$ cat src/rtl/uart_rx_pkg.sv
// uart_rx_pkg: shared types and constants for the UART receiver slice.
//   rx_state_t     - frame-sequencer state encoding
//   START_BIT_IDX  - bit index of the start bit
//   LAST_DATA_IDX  - bit index of the last data bit (default data width)
//   PRESC_8/16/32  - legal oversampling ratios
//   is_counting()  - states in which the edge/bit counter runs
package uart_rx_pkg;

  typedef enum logic [2:0] {
    IDLE,
    START,
    DATA,
    PARITY,
    STOP,
    VALID
  } rx_state_t;

  localparam int unsigned START_BIT_IDX = 0;
  localparam int unsigned LAST_DATA_IDX = 8;

  localparam int unsigned PRESC_8  = 8;
  localparam int unsigned PRESC_16 = 16;
  localparam int unsigned PRESC_32 = 32;

  function automatic logic is_counting(input rx_state_t st);
    return (st == START) || (st == DATA) || (st == PARITY) || (st == STOP);
  endfunction

endpackage

$ cat src/rtl/uart_rx_fsm.sv
// uart_rx_fsm: frame-sequencing controller for the UART receiver.
// Detects the start condition, runs the edge/bit counter and pulses the
// per-bit enables for the sampler, deserializer and start/parity/stop
// checkers. data_valid pulses for one cycle per error-free frame.
//
// Ports:
//   clk, rst (async, active-low)
//   rx_in        synchronized serial line, idle high
//   par_en       parity bit present (latched at frame start)
//   prescale     oversampling ratio P (8, 16 or 32)
//   bit_cnt      bit index from the edge/bit counter
//   edge_cnt     edge index within the current bit
//   strt_glitch, par_err, stp_err  checker results
//   cnt_en, dat_samp_en            counter / sampler enables
//   deser_en, strt_chk_en, par_chk_en, stp_chk_en  per-bit strobes
//   data_valid   one-cycle good-frame pulse
//   frame_err    one-cycle abort pulse (only with UART_RX_FRAME_ERR_EN)
//
// Build option: define UART_RX_FRAME_ERR_EN to add the frame_err output.
module uart_rx_fsm
  import uart_rx_pkg::*;
#(
  parameter int unsigned DATA_W  = LAST_DATA_IDX,
  parameter int unsigned PRESC_W = 6
) (
  input  logic               clk,
  input  logic               rst,
  input  logic               rx_in,
  input  logic               par_en,
  input  logic [PRESC_W-1:0] prescale,
  input  logic [3:0]         bit_cnt,
  input  logic [4:0]         edge_cnt,
  input  logic               strt_glitch,
  input  logic               par_err,
  input  logic               stp_err,
  output logic               cnt_en,
  output logic               dat_samp_en,
  output logic               deser_en,
  output logic               strt_chk_en,
  output logic               par_chk_en,
  output logic               stp_chk_en,
  output logic               data_valid
`ifdef UART_RX_FRAME_ERR_EN
  ,
  output logic               frame_err
`endif
);

  localparam int unsigned CMP_W = PRESC_W + 1;

  rx_state_t state_q, state_d;
  logic      par_en_q, par_en_d;

  // One extra bit keeps prescale-1 from wrapping for any prescale value.
  logic [CMP_W-1:0] edge_ext, last_idx;
  logic             last_edge;

  assign edge_ext  = CMP_W'(edge_cnt);
  assign last_idx  = CMP_W'(prescale) - CMP_W'(1);
  assign last_edge = (edge_ext == last_idx);

  always_ff @(posedge clk or negedge rst) begin
    if (!rst) begin
      state_q  <= IDLE;
      par_en_q <= 1'b0;
    end else begin
      state_q  <= state_d;
      par_en_q <= par_en_d;
    end
  end

  always_comb begin
    state_d     = state_q;
    par_en_d    = par_en_q;
    deser_en    = 1'b0;
    strt_chk_en = 1'b0;
    par_chk_en  = 1'b0;
    stp_chk_en  = 1'b0;
    data_valid  = 1'b0;

    case (state_q)
      IDLE: begin
        if (!rx_in) begin
          state_d  = START;
          par_en_d = par_en;
        end
      end
      START: begin
        if (last_edge) begin
          strt_chk_en = 1'b1;
          state_d     = strt_glitch ? IDLE : DATA;
        end
      end
      DATA: begin
        if (last_edge) begin
          deser_en = 1'b1;
          if (bit_cnt == 4'(DATA_W)) state_d = par_en_q ? PARITY : STOP;
        end
      end
      PARITY: begin
        if (last_edge) begin
          par_chk_en = 1'b1;
          state_d    = par_err ? IDLE : STOP;
        end
      end
      STOP: begin
        if (last_edge) begin
          stp_chk_en = 1'b1;
          state_d    = stp_err ? IDLE : VALID;
        end
      end
      VALID: begin
        data_valid = 1'b1;
        // Back-to-back frame: a start bit already on the line skips IDLE.
        if (!rx_in) begin
          state_d  = START;
          par_en_d = par_en;
        end else begin
          state_d = IDLE;
        end
      end
      default: state_d = IDLE;
    endcase
  end

  assign cnt_en      = is_counting(state_q);
  assign dat_samp_en = cnt_en;

`ifdef UART_RX_FRAME_ERR_EN
  assign frame_err = last_edge & (((state_q == START)  & strt_glitch) |
                                  ((state_q == PARITY) & par_err)     |
                                  ((state_q == STOP)   & stp_err));
`endif

endmodule

$ cat config.mk
export PLATFORM = ihp-sg13g2
export DESIGN_NAME = uart_rx_fsm
export DESIGN_NICKNAME = d
export VERILOG_FILES = /design/src/rtl/uart_rx_pkg.sv /design/src/rtl/uart_rx_fsm.sv
export SDC_FILE = /design/constraint.sdc
export NUM_CORES = 1
export LEC_CHECK = 0
export BUFFER_PORTS_ARGS = -buffer_cell sg13g2_buf_2
export CAP_MARGIN = 10
export CORE_AREA = 20 20 83 86
export CTS_BUF_LIST = sg13g2_buf_16
export DETAILED_ROUTE_END_ITERATION = 10
export DIE_AREA = 0 0 103 106
export GPL_ROUTABILITY_DRIVEN = 1
export SYNTH_ARGS = -nofsm -noshare
export SYNTH_HDL_FRONTEND = slang
export SYNTH_SLANG_ARGS = --single-unit
$ cat constraint.sdc
create_clock -name clk -period 3.3 [get_ports clk]
set_input_delay 0.165 -clock clk [delete_from_list [all_inputs] [get_ports clk]]
set_output_delay 0.165 -clock clk [all_outputs]
set_load 0.05 [all_outputs]
==> results by group, run 1 <==
Outcome
  – Status: finished, final reports clean

GRT
  – Global route total overflow: 0
  – Number of global-route vias before repair: approximately 580
  – Largest net degree at the start of global routing: 9
  – Antenna violations before repair: 0
  – First-pass GRT wire length: 3456 µm
  – All-Layer GR Usage: 0.02842

Placed design
  – DP Wirelength: between 1500 and 2000 µm
  – Port Buffers: 28
  – Global placer's final weighted congestion: 0.5561

Timing
  – Slew at the pin closest to its max-slew limit: 0.4485 ns
  – Final Cycle Share: 0.4964
  – Fin. Hold Viols: 0
  – Setup TNS: 0 ns
  – Pins over their fanout limit: 0
  – Final Critical Period: roughly 1.6 ns
  – Max-slew violations: 0
  – Setup Viol. Count Final: 0
  – Maximum clock rate: ~610 MHz
  – Final setup skew: 0.00007833 ns
  – Slew margin rel.: 0.8211
  – Unrepaired setup endpoints after global routing: false

Cells and area
  – Most common cell after layout, fill and taps aside: buf_2
  – P&R area growth vs syn: 46.54%
  – Diode count: 0
  – Nets: 125
  – Layout cell share with drive strength beyond 1: 0.3366
  – Most frequent cells in the layout: buf_2 (28), nor2_1 (9), a21oi_1 (8), inv_1 (7), nand2_1 (5)
  – Core Util, Final: 0.3255

Floorplan
  – Initial Util: 0.2221
  – Tap cells: 0
  – I/O Pins: 29
  – Core area: 0.003774 mm²
  – Chip Height: 106 µm
  – DIE WIDTH: 103 µm
  – Die area: 0.01092 mm²
  – Cell Rows: 16

Logic synthesis
  – Unique masters post-synth: 25
  – Cells after synthesis: 70
  – Post-synthesis xor/xnor area fraction: 0.06926
  – Post-Syn Nets: between 90 and 100
  – Synthesized area: between 800 and 900 µm²
  – Seq/Total Area, Yosys: 0.2338
  – Avg Cell Area, Syn: 11.98 µm²
  – Simple logic cell fraction of the synthesized area: 0.4156
  – Mux contribution to synthesized area: 0.06494
  – Compound-Gate Fraction of Synth Area: 0.1623
  – Yosys reg bits: 4
  – Largest family of logic cells by synthesized area: simple AND/OR/NAND/NOR gates
  – Yosys warning count: 1

Worst hold path
  – Endpoint, Worst Hold: par_en_q
  – Worst hold path class: primary input to flip-flop
  – HP Start: par_en
  – WHS Path Cells: 2

Clock tree
  – Setup bufs post-CTS: 0
  – Worst skew pair latency: 0.11 ns
  – Post-CTS Resized: 0
  – CTS root buffer: buf_16
  – Clock-pin slew on the worst setup and hold paths: approximately 0.020 ns
  – CTS H-tree lvls: 1
  – # hold bufs at CTS: 0
  – CTS tree: built
  – Number of buffers created by CTS: 3
  – Clock sinks: 4
  – Clock Tree Buf Depth: 2

Setup path
  – Critical R2R Capture: state_q[1]
  – Crit Reg-Reg Startpoint: state_q[1]
  – R2R depth: 5
  – Top delay family on crit path: simple AND/OR/NAND/NOR gates
  – CP endpoint kind: output pin
  – Worst Path Arrival: 1.47 ns
  – Worst path required time: between 3 and 4 ns
  – Buf/Inv on CP: 2
  – Critical Path Fanout Max: 6
  – R2R Setup Slk: 2.34 ns
  – Slowest cell delay on critical path: 0.39 ns
  – CP max stage cell: a221oi_1
  – Cell chain of the critical path: buf_2 > nor4_2 > xor2_1 > nand3b_1 > a221oi_1 > nand2_1 > nor2_1 > buf_2
  – Cell mode on critical path: buf_2
  – Critical path startpoint category: primary input
  – Worst setup path category: primary input to output pin

Pwr
  – Clock power frac: 0.440
  – Fraction of power spent switching nets: 0.2566
  – Worst vdd ir: 0.9852 mV
  – Sequential fraction of design power: 0.288
  – Leakage: 0.1641 µW
  – Net Switching: 90.35 µW
  – P per Cell Area: 286.6 mW/mm²
  – Gate power share: 0.272
  – Int Power: 261.5 µW

Detailed routing
  – DRC: 0
  – Via-to-Cell Ratio: 5.307
  – First-iteration detailed-routing DRC count: 32
  – Vias: 536
  – DR WL/cell: 22.06 µm
  – Antenna Nets Post-Route: 0
  – Iteration count of the initial detailed-routing pass: 2
  – Final wirelength: 2228 µm

Run
  – Number of max-cap violations: 0
-- per-layer routing --
layer	wire, µm	part of all wire	GRT usage
Metal5	0	0	0
Metal4	13	0.0058	0
Metal3	1049	0.47	0.04773
Metal2	1166	0.52	0.06897
-- state kept, by name, summed over array words and instances, names as in the netlist --
name      count
par_en_q      1
state_q       3
-- per-stage QoR --
stage / cell area, µm² / std cells / power (µW) / hold WS [ns] / worst slack, ns
floorplan: 838.3 / 70 / 165.0 / 0.2620 / 1.680
global placement: 1092 / 98 / 196.1 / 0.3366 / 1.742
detailed placement: 1092 / 98 / 197.8 / 0.3391 / 1.664
CTS: 1228 / 101 / 353.3 / 0.2416 / 1.661
global route: 1228 / 101 / 368.4 / 0.2510 / 1.531
finish: 1228 / 101 / 352.1 / 0.2431 / 1.662
-- kinds of logic after synthesis --
group / Yosys count
AOI/OAI and AO/OA: 14
xor gates and xnor gates: 4
buffers and inverters: 8
DFF: 4
muxes: 3
and+or+nand+nor: 37
-- worst max-delay path by stage --
stage	endpoint	start	slack (ns)	depth (start not counted)
6_report	par_chk_en	prescale[1]	1.66	8
5_1_grt	par_chk_en	prescale[1]	1.53	8
4_1_cts	deser_en	prescale[1]	1.66	8
3_5_place_dp	deser_en	prescale[1]	1.66	8
3_3_place_gp	strt_chk_en	prescale[1]	1.74	8
2_1_floorplan	strt_chk_en	prescale[1]	1.68	6
-- area by class of cell --
| cell class | instances | area [µm²] |
|---|---|---|
| Inverter | 7 | 38.10 |
| Timing Repair Buffer | 29 | 261.3 |
| Fill cell | 267 | 2546 |
| Multi-Input combinational cell | 58 | 596.9 |
| Sequential cell | 4 | 196.0 |
| Clock buffer | 3 | 136.1 |
-- power groups by stage --
| stage | clock [µW] | combinational [µW] | sequential, µW |
|---|---|---|---|
| 6_report | 155 | 95.8 | 101 |
| 4_1_cts | 156 | 96.2 | 101 |
| 3_3_place_gp | 0 | 94.5 | 102 |
| 2_1_floorplan | 0 | 65.7 | 99.3 |
| 5_1_grt | 159 | 106 | 104 |
| 3_5_place_dp | 0 | 96.0 | 102 |
-- cells in the mapped netlist, drive strengths merged --
| cell type | count | share of area |
|---|---|---|
| a21o | 1 | 0.015 |
| a21oi | 8 | 0.087 |
| a221oi | 1 | 0.017 |
| and2 | 1 | 0.011 |
| and3 | 1 | 0.015 |
| buf | 1 | 0.0087 |
| dfrbpq | 4 | 0.23 |
| inv | 7 | 0.045 |
| mux2 | 3 | 0.065 |
| nand2 | 6 | 0.056 |
| nand2b | 4 | 0.043 |
| nand3 | 1 | 0.011 |
| nand3b | 2 | 0.030 |
| nand4 | 1 | 0.013 |
| nor2 | 9 | 0.078 |
| nor2b | 4 | 0.043 |
| nor3 | 3 | 0.032 |
| nor4 | 3 | 0.052 |
| o21ai | 4 | 0.043 |
| or2 | 1 | 0.011 |
| or4 | 1 | 0.019 |
| xnor2 | 2 | 0.035 |
| xor2 | 2 | 0.035 |
(Power assumes the default switching activity.)
==> run 2: changes to the inputs <==
clock period = 1.54 ns   (was 3.3 ns; I/O delays follow)
==> run 2 against run 1 <==
Net effect:
- first-iteration DRC count grew 3.1%
- sequential power rose by 110%
- critical endpoint is now strt_chk_en
- largest cell class unchanged
- non-clock buffer count rose by 1
- sequential share of layout area shrank 0.094 points
- wire length increased by 4.2%
- critical path depth did not move
==> results by group, run 2 (same netlist as run 1, synthesis figures left out) <==
Clock tree
  – Clock Tree Buf Depth: 2 (unchanged)
  – Worst skew pair latency: 0.12 ns (was 0.11 ns)
  – Clock-pin slew on the worst setup and hold paths: 0.02 ns (about the same)
  – Setup bufs post-CTS: 0 (unchanged)
  – CTS H-tree lvls: 1 (unchanged)
  – Clock sinks: 4 (unchanged)
  – CTS root buffer: buf_16 (unchanged)
  – Post-CTS Resized: 0 (unchanged)
  – CTS tree: built (unchanged)
  – Number of buffers created by CTS: 3 (unchanged)
  – # hold bufs at CTS: 0 (unchanged)

GRT
  – Number of global-route vias before repair: 575 (was 577)
  – Metal3 Use GR: 0.04773 (unchanged)
  – Antenna violations before repair: 0 (unchanged)
  – All-Layer GR Usage: 0.03044 (was 0.02842)
  – Metal2 usage: 0.07862 (was 0.06897)
  – Metal4 usage: 0 (unchanged)
  – Layer with the highest usage: Metal2 (unchanged)
  – Largest net degree at the start of global routing: 9 (unchanged)
  – First-pass GRT wire length: 3528 µm (was 3456 µm)
  – Global route total overflow: 0 (unchanged)

Placed design
  – Global placer's final weighted congestion: 0.5579 (was 0.5561)
  – Port Buffers: 28 (unchanged)
  – Placed cell count: 99 (was 98)
  – DP Wirelength: 1982 µm (was 1988 µm)

Setup path
  – Critical path startpoint category: primary input (unchanged)
  – Critical Path Fanout Max: 6 (unchanged)
  – CP max stage cell: a221oi_1 (unchanged)
  – CP endpoint kind: output pin (unchanged)
  – Worst Path Arrival: 1.31 ns (was 1.47 ns)
  – Worst setup path category: primary input to output pin (unchanged)
  – Cell chain of the critical path: buf_2 > nor4_2 > xor2_1 > nand3b_1 > a221oi_1 > inv_1 > nor3_1 > buf_2 (was buf_2 > nor4_2 > xor2_1 > nand3b_1 > a221oi_1 > nand2_1 > nor2_1 > buf_2)
  – Slowest cell delay on critical path: 0.31 ns (was 0.39 ns)
  – Worst path required time: 1.46 ns (was 3.13 ns)
  – Cell mode on critical path: buf_2 (unchanged)

Timing
  – Pins over their fanout limit: 0 (unchanged)
  – Final Cycle Share: 0.9033
  – Setup Viol. Count Final: 0 (unchanged)
  – Final Critical Period: 1.391 ns
  – Slew at the pin closest to its max-slew limit: 0.3429 ns (was 0.4485 ns)
  – Setup TNS: 0 ns (unchanged)
  – Fin. Hold Viols: 0 (unchanged)
  – Final setup skew: 0.001803 ns (was 0.00007833 ns)
  – Max-slew violations: 0 (unchanged)
  – Maximum clock rate: 718.9 MHz
  – Slew margin rel.: 0.8632 (was 0.8211)
  – Unrepaired setup endpoints after global routing: false (unchanged)

Pwr
  – Worst vdd ir: 0.8313 mV (was 0.9852 mV)
  – Int Power: 560.8 µW (was 261.5 µW)
  – Sequential fraction of design power: 0.284 (was 0.288)
  – P per Cell Area: 618.6 mW/mm² (was 286.6 mW/mm²)
  – Leakage: 0.1642 µW (was 0.1641 µW)
  – Fraction of power spent switching nets: 0.2660 (was 0.2566)
  – Net Switching: 203.3 µW (was 90.35 µW)
  – Gate power share: 0.271 (was 0.272)
  – Clock power frac: 0.445 (was 0.440)

Detailed routing
  – DR WL/cell: 22.75 µm (was 22.06 µm)
  – Iteration count of the initial detailed-routing pass: 4 (was 2)
  – Vias: 563 (was 536)
  – DRC: 0 (unchanged)
  – Antenna Nets Post-Route: 0 (unchanged)
  – First-iteration detailed-routing DRC count: 33 (was 32)
  – Final wirelength: 2321 µm (was 2228 µm)
  – Via-to-Cell Ratio: 5.520 (was 5.307)

Cells and area
  – Most frequent cells in the layout: buf_2 (28), nor2_1 (9), a21oi_1 (8), inv_1 (7), nand2_1 (5) (unchanged)
  – Diode count: 0 (unchanged)
  – P&R area growth vs syn: 47.40% (was 46.54%)
  – Layout Cells excl Fill: 102 (was 101)
  – Layout cell share with drive strength beyond 1: 0.3333 (was 0.3366)
  – Biggest regs: state_q (3), par_en_q (1) (unchanged)
  – Nets: 126 (was 125)
  – Largest Register: state_q (unchanged)
  – Most common cell after layout, fill and taps aside: buf_2 (unchanged)
  – Largest register FFs: 3 (unchanged)

Floorplan
  – Initial Util: 0.2221 (unchanged)
  – I/O Pins: 29 (unchanged)
  – Tap cells: 0 (unchanged)
  – DIE WIDTH: 103 µm (unchanged)
  – Chip Height: 106 µm (unchanged)
  – Cell Rows: 16 (unchanged)
  – Die area: 0.01092 mm² (unchanged)
  – Core area: 0.003774 mm² (unchanged)

Run
  – Number of max-cap violations: 0 (unchanged)

Worst hold path
  – Worst hold path class: primary input to async pin (was primary input to flip-flop)

Outcome
  – Status: finished, final reports clean (unchanged)
[run 2: cell types whose count changed in the layout (fill, tap and decap cells not counted), sizes merged]
cell	before	now
buf	32	33
[run 2: layout make-up]
class / count / area, µm²
multi-input combinational: 58 / 596.9
timing repair buffer: 30 / 268.5
clock buffer: 3 / 136.1
sequential: 4 / 196.0
inverter: 7 / 38.10
fill: 263 / 2538
[run 2: worst paths after layout]
path	startpoint	endpoint	slack (ns)	cells after the start
min in group clk	par_en	par_en_q	0.16	2
worst max-delay path	prescale[1]	strt_chk_en	0.15	8
worst min register to register	par_en_q	par_en_q	0.34	1
worst min-delay path	rst	state_q[1]	0.16	1
max in group asynchronous	rst	state_q[2]	1.36	1
worst max register to register	state_q[1]	state_q[1]	0.61	5
[run 2: stage by stage]
| step | total power, µW | setup slack (ns) | hold WS, ns | util | area, µm² |
|---|---|---|---|---|---|
| after floorplan | 353.6 | 0.09570 | 0.1740 | - | 838.3 |
| after global placement | 421.2 | 0.2247 | 0.2718 | 0.2913 | 1100 |
| after global routing | 800.2 | 0.004714 | 0.1571 | 0.3274 | 1236 |
| after detailed placement | 424.6 | 0.1498 | 0.2758 | 0.2913 | 1100 |
| final | 764.3 | 0.1489 | 0.1580 | 0.3274 | 1236 |
| after CTS | 766.6 | 0.1452 | 0.1544 | 0.3274 | 1236 |
[run 2: power by group through the flow]
stage	registers, µW	clock network (µW)	logic (µW)
detailed placement	220	0	205
floorplan	213	0	141
CTS	219	342	206
global placement	218	0	203
finish	217	340	207
global route	222	352	226
[run 2: metal layers]
metal	routed length (µm)	share of wire
Metal2	1207	0.52
Metal3	1092	0.47
Metal4	21	0.0090
Metal5	0	0
[run 2: worst max-delay path: cells and delay by family]
family | cells | cell delay (ns)
AOI/OAI and AO/OA | 1 | 0.31
xor gates and xnor gates | 1 | 0.15
buffers and inverters | 3 | 0.36
and+or+nand+nor | 3 | 0.42
==> run 3: changes to the inputs <==
BUFFER_PORTS_ARGS = -buffer_cell sg13g2_buf_4   (was -buffer_cell sg13g2_buf_2)
clock period = 1.4 ns   (was 1.54 ns; I/O delays follow)
==> run 3 against run 2 <==
Net effect:
- wire length decreased by 0.17%
- worst setup slack better by 0.022 ns
- combinational power rose by 21%
- sequential power rose by 12%
- critical endpoint unchanged
==> results by group, run 3 (same netlist as run 1, synthesis figures left out) <==
Cells and area
  – Design Area, Final: 0.001410 mm² (was 0.001236 mm²)
  – Nets: 128 (was 126)
  – Largest register FFs: 3 (unchanged)
  – P&R area growth vs syn: 68.18% (was 47.40%)
  – Core Util, Final: 0.3736 (was 0.3274)
  – Diode count: 0 (unchanged)
  – Layout cell share with drive strength beyond 1: 0.3365 (was 0.3333)
  – Biggest regs: state_q (3), par_en_q (1) (unchanged)
  – Most frequent cells in the layout: buf_4 (28), nor2_1 (9), a21oi_1 (8), inv_1 (7), nand2_1 (5) (was buf_2 (28), nor2_1 (9), a21oi_1 (8), inv_1 (7), nand2_1 (5))
  – Most common cell after layout, fill and taps aside: buf_4 (was buf_2)
  – Layout Cells excl Fill: 104 (was 102)
  – Largest Register: state_q (unchanged)

Timing
  – Setup Viol. Count Final: 0 (unchanged)
  – Maximum clock rate: 813.5 MHz
  – Final setup skew: 0.0006872 ns (was 0.001803 ns)
  – Setup TNS: 0 ns (unchanged)
  – Final Cycle Share: 0.8780
  – Slew margin rel.: 0.9030 (was 0.8632)
  – Final Critical Period: 1.229 ns
  – Pins over their fanout limit: 0 (unchanged)
  – Slew at the pin closest to its max-slew limit: 0.2431 ns (was 0.3429 ns)
  – Hold slack: 0.1413 ns (was 0.1580 ns)
  – Unrepaired setup endpoints after global routing: false (unchanged)
  – Fin. Hold Viols: 0 (unchanged)
  – Max-slew violations: 0 (unchanged)

Clock tree
  – Number of buffers created by CTS: 3 (unchanged)
  – Post-CTS Resized: 0 (unchanged)
  – Setup bufs post-CTS: 0 (unchanged)
  – Clock sinks: 4 (unchanged)
  – # hold bufs at CTS: 0 (unchanged)
  – CTS H-tree lvls: 1 (unchanged)
  – Clock-pin slew on the worst setup and hold paths: 0.02 ns (about the same)
  – CTS root buffer: buf_16 (unchanged)
  – Clock Tree Buf Depth: 2 (unchanged)
  – Worst skew pair latency: 0.12 ns (about the same)
  – CTS tree: built (unchanged)

GRT
  – Number of global-route vias before repair: 576 (was 575)
  – Largest net degree at the start of global routing: 9 (unchanged)
  – First-pass GRT wire length: 3679 µm (was 3528 µm)
  – Antenna violations before repair: 0 (unchanged)
  – Global route total overflow: 0 (unchanged)
  – All-Layer GR Usage: 0.03140 (was 0.03044)

Setup path
  – Cell mode on critical path: buf_4 (was buf_2)
  – Critical Path Fanout Max: 6 (unchanged)
  – Slowest cell delay on critical path: 0.25 ns (was 0.31 ns)
  – Worst path required time: 1.33 ns (was 1.46 ns)
  – Worst setup path category: primary input to output pin (unchanged)
  – Worst Path Arrival: 1.16 ns (was 1.31 ns)
  – Critical path startpoint category: primary input (unchanged)
  – CP endpoint kind: output pin (unchanged)
  – R2R depth: 5 (unchanged)
  – Cell chain of the critical path: buf_4 > nor4_2 > xor2_1 > nand3b_1 > a221oi_1 > inv_1 > nor3_2 > buf_4 (was buf_2 > nor4_2 > xor2_1 > nand3b_1 > a221oi_1 > inv_1 > nor3_1 > buf_2)
  – CP max stage cell: a221oi_1 (unchanged)

Detailed routing
  – Via-to-Cell Ratio: 5.288 (was 5.520)
  – Iteration count of the initial detailed-routing pass: 4 (unchanged)
  – DR WL/cell: 22.28 µm (was 22.75 µm)
  – Final wirelength: 2317 µm (was 2321 µm)
  – Antenna Nets Post-Route: 0 (unchanged)
  – First-iteration detailed-routing DRC count: 37 (was 33)
  – Metal2 WL: 1269 µm (was 1207 µm)
  – DRC: 0 (unchanged)
  – Metal3 wire length: 1041 µm (was 1092 µm)
  – Vias: 550 (was 563)
  – Metal4 Routed Length: 6 µm (was 21 µm)

Placed design
  – Placed cell count: 99 (unchanged)
  – Global placer's final weighted congestion: 0.5228 (was 0.5579)
  – DP Wirelength: 2003 µm (was 1982 µm)
  – Placed Area: 0.001259 mm² (was 0.001100 mm²)
  – Port Buffers: 28 (unchanged)

Pwr
  – Worst vdd ir: 1.072 mV (was 0.8313 mV)
  – P per Cell Area: 613.9 mW/mm² (was 618.6 mW/mm²)
  – Leakage: 0.1595 µW (was 0.1642 µW)

Floorplan
  – Die area: 0.01092 mm² (unchanged)
  – Initial Util: 0.2221 (unchanged)
  – Cell Rows: 16 (unchanged)
  – I/O Pins: 29 (unchanged)
  – Core area: 0.003774 mm² (unchanged)
  – Tap cells: 0 (unchanged)
  – Chip Height: 106 µm (unchanged)
  – DIE WIDTH: 103 µm (unchanged)

Worst hold path
  – Worst hold path class: primary input to async pin (unchanged)

Outcome
  – Status: finished, final reports clean (unchanged)

Run
  – Number of max-cap violations: 0 (unchanged)
[run 3: critical path, delay by kind of cell]
family          cells  cell delay (ns)
compound gates      1             0.25
buf+inv             3             0.32
simple gates        3             0.38
xor+xnor            1             0.14
[run 3: layout make-up]
type | instances | area [µm²]
fill | 245 | 2364
clock buffer | 3 | 136.1
timing repair buffer | 32 | 435.5
inverter | 7 | 38.10
multi-input combinational | 58 | 604.2
sequential | 4 | 196.0
[run 3: final timing paths]
check / start / end / slack, ns
max: prescale[1] / strt_chk_en / 0.17
min: rst / state_q[2] / 0.14
max reg2reg: state_q[0] / state_q[1] / 0.54
min reg2reg: par_en_q / par_en_q / 0.34
max in group asynchronous: rst / par_en_q / 1.24
min in group clk: par_en / par_en_q / 0.15
[run 3: metrics by stage]
| stage | setup WS [ns] | total power (µW) |
|---|---|---|
| floorplan | 0.1138 | 391.5 |
| global placement | 0.1251 | 490.5 |
| detailed placement | 0.08775 | 493.1 |
| CTS | 0.08185 | 870.0 |
| global route | 0.05102 | 906.6 |
| finish | 0.1708 | 865.5 |
[run 3: routing by layer]
layer,share of wire,vias up,global-route usage
Metal1,-,311,-
Metal2,0.55,237,0.08644
Metal5,0,-,0
Metal4,0.0026,0,0
Metal3,0.45,2,0.04542
[run 3: report_power, final]
group | switching [µW] | internal [µW] | total [µW]
Clock | 62.6 | 310 | 373
Combinational | 128 | 122 | 250
Sequential | 34.8 | 207 | 242
